===== config.mk =====
export PLATFORM = ihp-sg13g2
export DESIGN_NAME = sdram_bist
export DESIGN_NICKNAME = d
export VERILOG_FILES = /design/src/rtl/sdram_bist.sv
export SDC_FILE = /design/constraint.sdc
export NUM_CORES = 1
export LEC_CHECK = 0
export BUFFER_PORTS_ARGS = -buffer_cell sg13g2_buf_2
export CAP_MARGIN = 0
export CORE_ASPECT_RATIO = 1.4
export CORE_MARGIN = 30
export CORE_UTILIZATION = 40
export DETAILED_ROUTE_END_ITERATION = 6
export PLACE_DENSITY = 0.59
export SYNTH_ARGS = -nofsm -noshare
export SYNTH_HDL_FRONTEND = slang
export SYNTH_SLANG_ARGS = --single-unit

===== constraint.sdc =====
create_clock -name clk -period 3.45 [get_ports clk]
set_input_delay 0.69 -clock clk [delete_from_list [all_inputs] [get_ports clk]]
set_output_delay 0.69 -clock clk [all_outputs]
set_load 0.03 [all_outputs]

===== src/rtl/sdram_bist.sv =====
// Built-in self-test engine for the SDRAM controller port: a full write pass
// followed by a read-verify pass over [0, last_addr] with one of four data patterns.
module sdram_bist #(
  parameter int                    DATA_WIDTH = 8,
  parameter int                    ADDR_WIDTH = 26,
  parameter logic [DATA_WIDTH-1:0] PATTERN    = 8'h9C,
  parameter logic [DATA_WIDTH-1:0] SEED       = 8'h9C,
  parameter logic [DATA_WIDTH-1:0] POLY       = 8'hB8,
  parameter int                    TIMEOUT    = 1024
) (
  input  logic                  clk,
  input  logic                  reset,
  input  logic                  start,
  input  logic [1:0]            mode,
  input  logic [ADDR_WIDTH-1:0] last_addr,
  output logic [ADDR_WIDTH-1:0] mem_addr,
  output logic [DATA_WIDTH-1:0] mem_din,
  input  logic [DATA_WIDTH-1:0] mem_dout,
  output logic                  mem_wr,
  output logic                  mem_rd,
  input  logic                  mem_busy,
  input  logic                  mem_data_ready,
  output logic                  busy,
  output logic                  done,
  output logic                  pass,
  output logic                  fail,
  output logic                  timeout,
  output logic [15:0]           err_count,
  output logic [ADDR_WIDTH-1:0] fail_addr,
  output logic [DATA_WIDTH-1:0] fail_expected,
  output logic [DATA_WIDTH-1:0] fail_actual
);

  localparam int CNT_W = $clog2(TIMEOUT + 1);

  typedef enum logic [2:0] {
    S_IDLE, S_WR_REQ, S_WR_WAIT, S_RD_REQ, S_RD_WAIT, S_CHECK, S_DONE
  } state_t;

  state_t                 state_q, state_d;
  logic [ADDR_WIDTH-1:0]  addr_q, last_q;
  logic [DATA_WIDTH-1:0]  lfsr_q, lfsr_next, exp_data, rd_data_q;
  logic [1:0]             mode_q;
  logic [CNT_W-1:0]       cnt_q;
  logic                   rd_to_q;
  logic [15:0]            err_q;
  logic                   fail_q, timeout_q;
  logic [ADDR_WIDTH-1:0]  fail_addr_q;
  logic [DATA_WIDTH-1:0]  fail_exp_q, fail_act_q;

  logic addr_last, wr_exit, rd_expired, is_error;

  assign addr_last  = (addr_q == last_q);
  // cnt_q is nonzero once the post-pulse latency cycle has been skipped
  assign wr_exit    = (cnt_q != '0) && !mem_busy;
  assign rd_expired = (cnt_q == CNT_W'(TIMEOUT - 1));
  assign is_error   = rd_to_q || (rd_data_q != exp_data);
  assign lfsr_next  = (lfsr_q >> 1) ^ (lfsr_q[0] ? POLY : '0);

  always_comb begin
    // NOTE: every combinational output gets a default first so no latch is inferred.
    exp_data = PATTERN;
    case (mode_q)
      2'd0: exp_data = PATTERN;
      2'd1: exp_data = DATA_WIDTH'(addr_q);
      2'd2: exp_data = lfsr_q;
      2'd3: exp_data = DATA_WIDTH'(1) << (addr_q % ADDR_WIDTH'(DATA_WIDTH));
    endcase
  end

  always_ff @(posedge clk or posedge reset) begin
    // NOTE: sequential state uses non-blocking assignments only.
    if (reset) state_q <= S_IDLE;
    else       state_q <= state_d;
  end

  always_comb begin
    state_d = state_q;
    case (state_q)
      S_IDLE, S_DONE: if (start)     state_d = S_WR_REQ;
      S_WR_REQ:       if (!mem_busy) state_d = S_WR_WAIT;
      S_WR_WAIT:      if (wr_exit)   state_d = addr_last ? S_RD_REQ : S_WR_REQ;
      S_RD_REQ:       if (!mem_busy) state_d = S_RD_WAIT;
      S_RD_WAIT:      if (mem_data_ready || rd_expired) state_d = S_CHECK;
      S_CHECK:        state_d = addr_last ? S_DONE : S_RD_REQ;
      default:        state_d = S_IDLE;
    endcase
  end

  always_comb begin
    mem_wr  = (state_q == S_WR_REQ) && !mem_busy;
    mem_rd  = (state_q == S_RD_REQ) && !mem_busy;
    busy    = (state_q != S_IDLE) && (state_q != S_DONE);
    done    = (state_q == S_DONE);
    pass    = done && (err_q == '0);
    mem_din = '0;
    if (state_q == S_WR_REQ || state_q == S_WR_WAIT) mem_din = exp_data;
  end

  always_ff @(posedge clk or posedge reset) begin
    if (reset) begin
      addr_q      <= '0;
      last_q      <= '0;
      lfsr_q      <= '0;
      mode_q      <= '0;
      cnt_q       <= '0;
      rd_data_q   <= '0;
      rd_to_q     <= 1'b0;
      err_q       <= '0;
      fail_q      <= 1'b0;
      timeout_q   <= 1'b0;
      fail_addr_q <= '0;
      fail_exp_q  <= '0;
      fail_act_q  <= '0;
    end else begin
      case (state_q)
        S_IDLE, S_DONE: begin
          if (start) begin
            mode_q      <= mode;
            last_q      <= last_addr;
            addr_q      <= '0;
            lfsr_q      <= SEED;
            err_q       <= '0;
            fail_q      <= 1'b0;
            timeout_q   <= 1'b0;
            fail_addr_q <= '0;
            fail_exp_q  <= '0;
            fail_act_q  <= '0;
          end
        end
        S_WR_REQ, S_RD_REQ: cnt_q <= '0;
        S_WR_WAIT: begin
          cnt_q <= CNT_W'(1);
          if (wr_exit) begin
            if (addr_last) begin
              // Read pass replays the same LFSR sequence from the seed
              addr_q <= '0;
              lfsr_q <= SEED;
            end else begin
              addr_q <= addr_q + 1'b1;
              lfsr_q <= lfsr_next;
            end
          end
        end
        S_RD_WAIT: begin
          if (mem_data_ready) begin
            rd_data_q <= mem_dout;
            rd_to_q   <= 1'b0;
          end else if (rd_expired) begin
            rd_data_q <= '0;
            rd_to_q   <= 1'b1;
            timeout_q <= 1'b1;
          end else begin
            cnt_q <= cnt_q + 1'b1;
          end
        end
        S_CHECK: begin
          if (is_error) begin
            if (err_q != 16'hFFFF) err_q <= err_q + 16'd1;
            fail_q <= 1'b1;
            if (!fail_q) begin
              fail_addr_q <= addr_q;
              fail_exp_q  <= exp_data;
              fail_act_q  <= rd_data_q;
            end
          end
          if (!addr_last) begin
            addr_q <= addr_q + 1'b1;
            lfsr_q <= lfsr_next;
          end
        end
        default: ;
      endcase
    end
  end

  assign mem_addr      = addr_q;
  assign fail          = fail_q;
  assign timeout       = timeout_q;
  assign err_count     = err_q;
  assign fail_addr     = fail_addr_q;
  assign fail_expected = fail_exp_q;
  assign fail_actual   = fail_act_q;

endmodule

# Word level (Yosys, flattened, before mapping)
# Index checks and enable logic that the tools add are counted.
# totals
ff_bits	145
inputBits	41
out_inout_bits	99
word_cells	122
# op_classes
addsub	3
n_eq_ne	26
shift	1
muxes	47
n_bitwise	1
reduce_logical	30
# op_table
operator	count
$mux W26	6
$mux W8	13
$pmux W26 S3	1
$pmux W26 S2	1
$mux W16	3
$pmux W11 S3	1
$pmux W16 S2	1
$pmux W8 S2	2
$pmux W8 S4	1
$add A26 B1 Y26 const B	1
$eq A26 B26 Y1	1
$ne A2 B2 Y1 const B	12
$pmux W8 S3	1
$mux W11	2
$mux W3	6
$pmux W3 S6	1
$add A16 B1 Y16 const B	1
$logic_not A16 Y1	1
$ne A16 B16 Y1 const B	1
$reduce_and A4 Y1	4
$add A11 B1 Y11 const B	1
$eq A11 B10 Y1 const B	1
$reduce_bool A11 Y1	1
$eq A3 B3 Y1 const B	3
other kinds (22)	42

# Logic depth before layout (Yosys ltp)
# Gate-level depths: netlist (run 1).
# depth
word_depth	6
mapped_depth	13
depth_no_buf	8

# Least setup slack after synthesis (run 1)
# No wires, ideal clock.
# synth_path
kind	input-to-reg
startpoint	input port start
endpoint	register addr_q[16] (netlist: mem_addr[16])
setup_time_ns	0.120
t_arrival_ns	1.763
required_ns	3.330
setup_slack_ns	1.567
path_stages	12
path_buffers	4
path_cell_list	buf_1 inv_1 o21ai_1 a22oi_1 buf_2 nand2_1 o21ai_1 buf_4 buf_8 nor4_1 xnor2_1 nor2_1
# synth_via
elab_chain_cells	2
# synth_lines
element	line	rtl
start, declared	13	input logic start,
$ne A2 B2 Y1 (no line)	--	
$reduce_and A4 Y1 (no line)	--	
end signal, assigned	140	addr_q <= addr_q + 1'b1;
end signal, assigned	168	addr_q <= addr_q + 1'b1;
end, declared	41	logic [ADDR_WIDTH-1:0] addr_q, last_q;
# Every way passes these cells.
# A chain may end at the register's enable or synchronous reset.

# Worst setup path after layout (run 1)
# layout_path
startpoint	register addr_q[0] (netlist: mem_addr[0])
endpoint	register fail_act_q[0] (netlist: fail_actual[0])
# layout_via
elab_chain_cells	6
# layout_lines
element	line	rtl
$shl A1 B3 Y8	67	2'd3: exp_data = DATA_WIDTH'(1) << (addr_q % ADDR_WIDTH'(DATA_WIDTH));
$pmux W8 S4 (*)	63	case (mode_q)
$ne A8 B8 Y1 (*)	57	assign is_error = rd_to_q || (rd_data_q != exp_data);
$logic_or A1 B1 Y1 (*)	57	
$ne A2 B2 Y1 (no line) (*)	--	
$reduce_and A4 Y1 (no line) (*)	--	
end signal, assigned	164	fail_act_q <= rd_data_q;
end, declared	49	logic [DATA_WIDTH-1:0] fail_exp_q, fail_act_q;
# Mark *: on every way between the ends. The rest lies on a longest branch, timed or not.

==> results of run 1 <==
-- kinds of logic (layout without fill, tap and decap cells) --
kind of cell	count (synthesis)	after routing	synth area share (%)
compound gates	132	132	8.65
mux	73	73	8.81
xor+xnor	52	52	5.02
flops	145	145	47.2
simple gates	348	348	21.0
buf+inv	119	326	9.28
-- routing by layer --
metal   part of all wire [%]  vias to the layer above  wire length [um]
Metal5                     0                        -                 0
Metal3                    47                      126             15800
Metal1                     -                     3438                 -
Metal2                    51                     3051             16800
Metal4                   1.8                        0               608
-- flip-flops by register name, summed over array words and instances, names as in the netlist, 2 cells and up --
name	cells
cnt_q	11
rd_data_q	8
mem_addr	26
fail_actual	8
err_count	16
fail_addr	26
mode_q	2
last_q	26
state_q	3
fail_expected	8
lfsr_q	8
-- placed cells by master, fill, tap and decap left out, types with 8 or more instances in the layout --
cell and n:
nor4_1 18, nor2_1 75, a22oi_1 17, nand4_1 14
a21oi_1 26, buf_1 79, nand3b_1 8, inv_1 56
nand3_1 20, o21ai_1 71, a21o_1 14, xor2_1 12
nand2b_1 19, buf_8 33, nor3_1 19, and2_1 75
dfrbpq_1 145, mux2_1 73, or2_1 10, nand2_1 54
xnor2_1 40, buf_2 140, buf_16 16
-- per-stage QoR --
step	setup slack (ns)	hold slack [ns]	total power, mW
final	1.02	0.292	6.35
after global routing	0.826	0.314	6.63
after CTS	0.996	0.296	6.38
after detailed placement	1.02	0.289	4.38
after global placement	1.11	0.283	4.38
after floorplan	0.0795	0.271	4.21
-- worst register-to-register path, delay by kind of cell (launching register included) --
| family | cells | stage delay (ns) |
|---|---|---|
| buffers and inverters | 4 | 0.80 |
| and+or+nand+nor | 4 | 0.49 |
| AOI/OAI and AO/OA | 2 | 0.44 |
| muxes | 1 | 0.20 |
| DFF | 1 | 0.19 |
| xor gates and xnor gates | 1 | 0.17 |
-- how the worst min path moves through the flow --
stage             from       to  slack (ns)  cells after the start
2_1_floorplan  rd_to_q  rd_to_q        0.27                      2
3_3_place_gp   rd_to_q  rd_to_q        0.28                      2
3_5_place_dp   rd_to_q  rd_to_q        0.29                      2
4_1_cts        rd_to_q  rd_to_q        0.30                      2
5_1_grt        rd_to_q  rd_to_q        0.31                      2
6_report       rd_to_q  rd_to_q        0.29                      2
-- where the power goes --
part / total, mW / internal, mW / switching, mW
Combinational: 1.49 / 0.640 / 0.847
Clock: 1.99 / 1.39 / 0.607
Sequential: 2.87 / 2.69 / 0.176
Total: 6.35 / 4.72 / 1.63
-- final cells by class --
cell class	count	area [um^2]
multi-input combinational	605	6540
sequential	145	7100
clock inverter	15	81.6
timing repair buffer	219	1840
fill	2197	19700
clock buffer	49	1500
inverter	43	238
==> flow_summary.toml, run 1 <==
[layout]
final_nets = 1104
layout.cells.non_filler = 1076
fin_area_mm2 = 0.0173
final_util_pct = 46.8
diodes = 0
drive_gt1_share_pct = 19.5
layout-area-overhead-vs-synth_pct = 15.1

[clocking]
postCtsHoldBufs = 0
postCtsSetupBuffers = 0
cts.repair.resized = 0
cts_max_path_buffers = 3
cts.sinks = 145
clk_latency_ns = 0.37
cts_tree = "built"
clock_tree.root_cell = "buf_8"
numCtsBuffers = 49
cts.htree.levels = 5
clk_pin_slew_ns = 0.03

[global_route]
antenna_found_initial = 0
use_metal2_pct = 16.0
grt_use_metal3_pct = 11.4
grt_overflow = 0
top_usage_layer = "Metal2"
track_usage_pct = 6.73
grt_pass1_vias = 6859
use_metal4_pct = 0.0463
grt_pass1_wl_um = 49600
grt_max_degree = 17

[timing]
fin_crit_sh_pct = 70.5
timing.fmax_ghz = 0.411
fin_tns_setup_ns = 0
setup_viol = 0
tightestPinTransition_ns = 0.401
min_period_ns = 2.43
hold_violations = 0
worst_clock_skew_ns = 0.00812
relSlewSlack_pct = 84.0
rsz0062_at_grt = "false"
drv_slew = 0
drv_fanout = 1

[job]
cap_violations = 0

[setup_path]
endpoint_kind = "flip-flop"
cp_cell_sequence = "buf_1 -> buf_1 -> nand2b_1 -> nor2_1 -> a221oi_1 -> xnor2_1 -> nor4_2 -> a21o_1 -> nor2_2 -> buf_1 -> buf_1 -> mux2_1"
r2r_cells = 12
crit_buf_inv = 4
cp.depth = 12
crit_required_ns = 3.70
crit_start = "mem_addr[0]"
critPathLaunchType = "flip-flop"
slowest_delay_ns = 0.24
crit_path_frequent_cell = "buf_1"
crit_arrival_ns = 2.69
critical_path.max_fanout = 8
crit_end = "fail_actual[0]"
worstReg2RegStart = "mem_addr[0]"
slowest_stage = "buf_1"
r2r_slack_ns = 1.02
regToRegEndpoint = "fail_actual[0]"
cp_top_family = "buffers and inverters"
path_class = "flip-flop to flip-flop"

[synth]
synth_cells = 869
yosysMostFrequentCell = "dfrbpq_1"
avgSynthCellArea_um2 = 17.3
synth-seq-cells = 145
synth_top_cell_by_area = "dfrbpq_1"
syn-num-nets = 910
synth_area_leaders = "dfrbpq_1 47%, mux2_1 8.8%, and2_1 4.5%"
synth.yosys.warnings = 1
ys_types = 36
synth_top_area_share_pct = 47.2
seq_area_frac_synth_pct = 47.2
synth_area_mm2 = 0.0150
synth_top_flop_cell = "dfrbpq_1"
synthTopCellsByCount = "145 x dfrbpq_1, 75 x and2_1, 75 x nor2_1"

[route]
via_count = 6615
drc = 0
via_per_inst = 6.15
wl_per_cell_um = 30.9
drtIter0Drc = 278
ant_nets = 0
wl_um = 33200
first_pass_iters = 4

[placement]
dpl.hpwl_um = 26400
gp_congestion = 0.530
dpl.cell_count = 1012
port_buffers = 139
placed_area_mm2 = 0.0157

[floorplanning]
pin_count = 140
start_util_pct = 40.6
fp-row-count = 60
taps = 0
core_mm2 = 0.0370
die_h_um = 289
fp.dieArea_mm2 = 0.0648
die_w_um = 224

[power]
leakage_nw = 1340
peakVddDrop_uv = 9250
power.density_mw_per_mm2 = 367

[run_status]
outcome = "complete, but fails checks"
failed_checks = "max-fanout violations"

[min_path]
hold_class = "flip-flop to flip-flop"
No activity file was read; power rests on OpenSTA's default activity.
==> run 2: changes to the inputs <==
--- a/config.mk
+++ b/config.mk
@@ -11,7 +11,7 @@
 export CORE_MARGIN = 30
 export CORE_UTILIZATION = 40
 export DETAILED_ROUTE_END_ITERATION = 6
-export PLACE_DENSITY = 0.59
+export PLACE_DENSITY = 0.56
 export SYNTH_ARGS = -nofsm -noshare
 export SYNTH_HDL_FRONTEND = slang
 export SYNTH_SLANG_ARGS = --single-unit
==> constraint.sdc (replaced) <==
create_clock -name clk -period 2.5 [get_ports clk]
set_input_delay 0.5 -clock clk [delete_from_list [all_inputs] [get_ports clk]]
set_output_delay 0.5 -clock clk [all_outputs]
set_load 0.03 [all_outputs]
==> run 2 against run 1 <==
Effect of this change: the flow still finishes with violations (max-fanout violations); hold slack worse by 0.0023 ns; cell count increased by 1.3%; routed wire length grew 2.6%; via count down 1.9%; sequential cell count unchanged; clock skew increased by 0.029 ns; clock power increased by 38%; first-iteration DRC count down 2.2%; non-clock buffer count up 14; critical path type unchanged; highest routed layer unchanged.
==> flow_summary.toml, run 2 (synthesized netlist as in run 1, its figures left out) <==
[power]
power.density_mw_per_mm2 = 505
leakage_nw = 1320
peakVddDrop_uv = 11900
p_total_mw = 8.80

[floorplanning]
taps = 0
pin_count = 140
fp-row-count = 60
fp.dieArea_mm2 = 0.0648
die_h_um = 289
die_w_um = 224
core_mm2 = 0.0370
start_util_pct = 40.6

[placement]
dpl.hpwl_um = 27200
port_buffers = 139
gp_congestion = 0.526
post-place-ws_ns = 0.426

[layout]
drive_gt1_share_pct = 20.4
diodes = 0
final_cell_mix = "150 x buf_2, 145 x dfrbpq_1, 82 x buf_1"
final_common_cell = "buf_2"
fillers = 2220
layout-area-overhead-vs-synth_pct = 16.0
final_util_pct = 47.1
final_nets = 1118

[timing]
worst_clock_skew_ns = 0.0369
whs_ns = 0.290
hold_violations = 0
drv_fanout = 1
fin_tns_setup_ns = 0
fin_crit_sh_pct = 84.2
rsz0062_at_grt = "false"
timing.fmax_ghz = 0.475
drv_slew = 0
relSlewSlack_pct = 83.4
min_period_ns = 2.10
fin_ws_ns = 0.395
tightestPinTransition_ns = 0.415
setup_viol = 0

[min_path]
hold_class = "primary input to flip-flop"
worstHoldStart = "mem_dout[0]"
hold_path_depth = 3

[setup_path]
path_class = "flip-flop to flip-flop"
crit_start = "mem_addr[6]"
endpoint_kind = "flip-flop"
crit_arrival_ns = 2.37
critPathLaunchType = "flip-flop"
crit_required_ns = 2.76
worstReg2RegStart = "mem_addr[6]"
r2r_cells = 10
critical_path.max_fanout = 8

[clocking]
cts.htree.levels = 5
postCtsHoldBufs = 0
numCtsBuffers = 49
postCtsSetupBuffers = 0
clock_tree.root_cell = "buf_8"
clk_pin_slew_ns = 0.03
cts_tree = "built"
cts_max_path_buffers = 3
clk_latency_ns = 0.39
cts.repair.resized = 0
cts.sinks = 145

[route]
drc = 0
ant_nets = 0
via_count = 6487
drtIter0Drc = 272
wl_um = 34100
via_per_inst = 5.95
first_pass_iters = 4
wl_per_cell_um = 31.3

[global_route]
track_usage_pct = 6.97
antenna_found_initial = 0
grt_max_degree = 17
grt_pass1_vias = 6948
grt_pass1_wl_um = 51200
grt_overflow = 0

[run_status]
outcome = "complete, but fails checks"
failed_checks = "max-fanout violations"

[job]
cap_violations = 0
-- run 2: cell count changes in the layout (fill, tap and decap cells not counted) --
cell / change
inv_2: +1
inv_1: -1
buf_1: +3
buf_2: +10
buf_4: +1
-- run 2: final timing paths --
kind	end	slack, ns
worst max-delay path	mem_addr[9]	0.40
worst min-delay path	rd_data_q[0]	0.29
worst max register to register	mem_addr[9]	0.40
worst min register to register	rd_to_q	0.30
max in group asynchronous	rd_data_q[5]	1.40
min in group asynchronous	last_q[24]	0.39
-- run 2: cell type report --
class	instances	area, um^2	share of cell area, %
repair buffers	233	1970	11.3
clock buffers	49	1500	8.62
inverters	43	240	1.37
multi-input cells	605	6540	37.5
clock inverters	15	81.6	0.468
flip-flops and latches	145	7100	40.7
-- run 2: report_power, final --
| part | total, mW | internal (mW) | switching (mW) |
|---|---|---|---|
| Sequential | 3.97 | 3.72 | 0.256 |
| Clock | 2.75 | 1.92 | 0.835 |
| Combinational | 2.08 | 0.908 | 1.17 |
-- run 2: through the flow --
stage	instance area (um^2)	std cells
floorplan	15000	869
global placement	15900	1026
detailed placement	15900	1026
CTS	17400	1090
global route	17400	1090
finish	17400	1090
-- run 2: worst max-delay path, stage by stage (launching register included) --
cell and delay, ns:
dfrbpq_1 0.31, xnor2_1 0.16, nand4_1 0.16, nor3_1 0.15, nand4_1 0.20, o21ai_1 0.40, buf_2 0.22, buf_1 0.14
nor3_1 0.07, xnor2_1 0.10, nor2_1 0.07
-- run 2: per-layer routing --
metal	GRT usage [%]	routed length (um)
Metal2	16.7	17700
Metal3	11.6	15800
Metal4	0.0993	577
Metal5	0	0
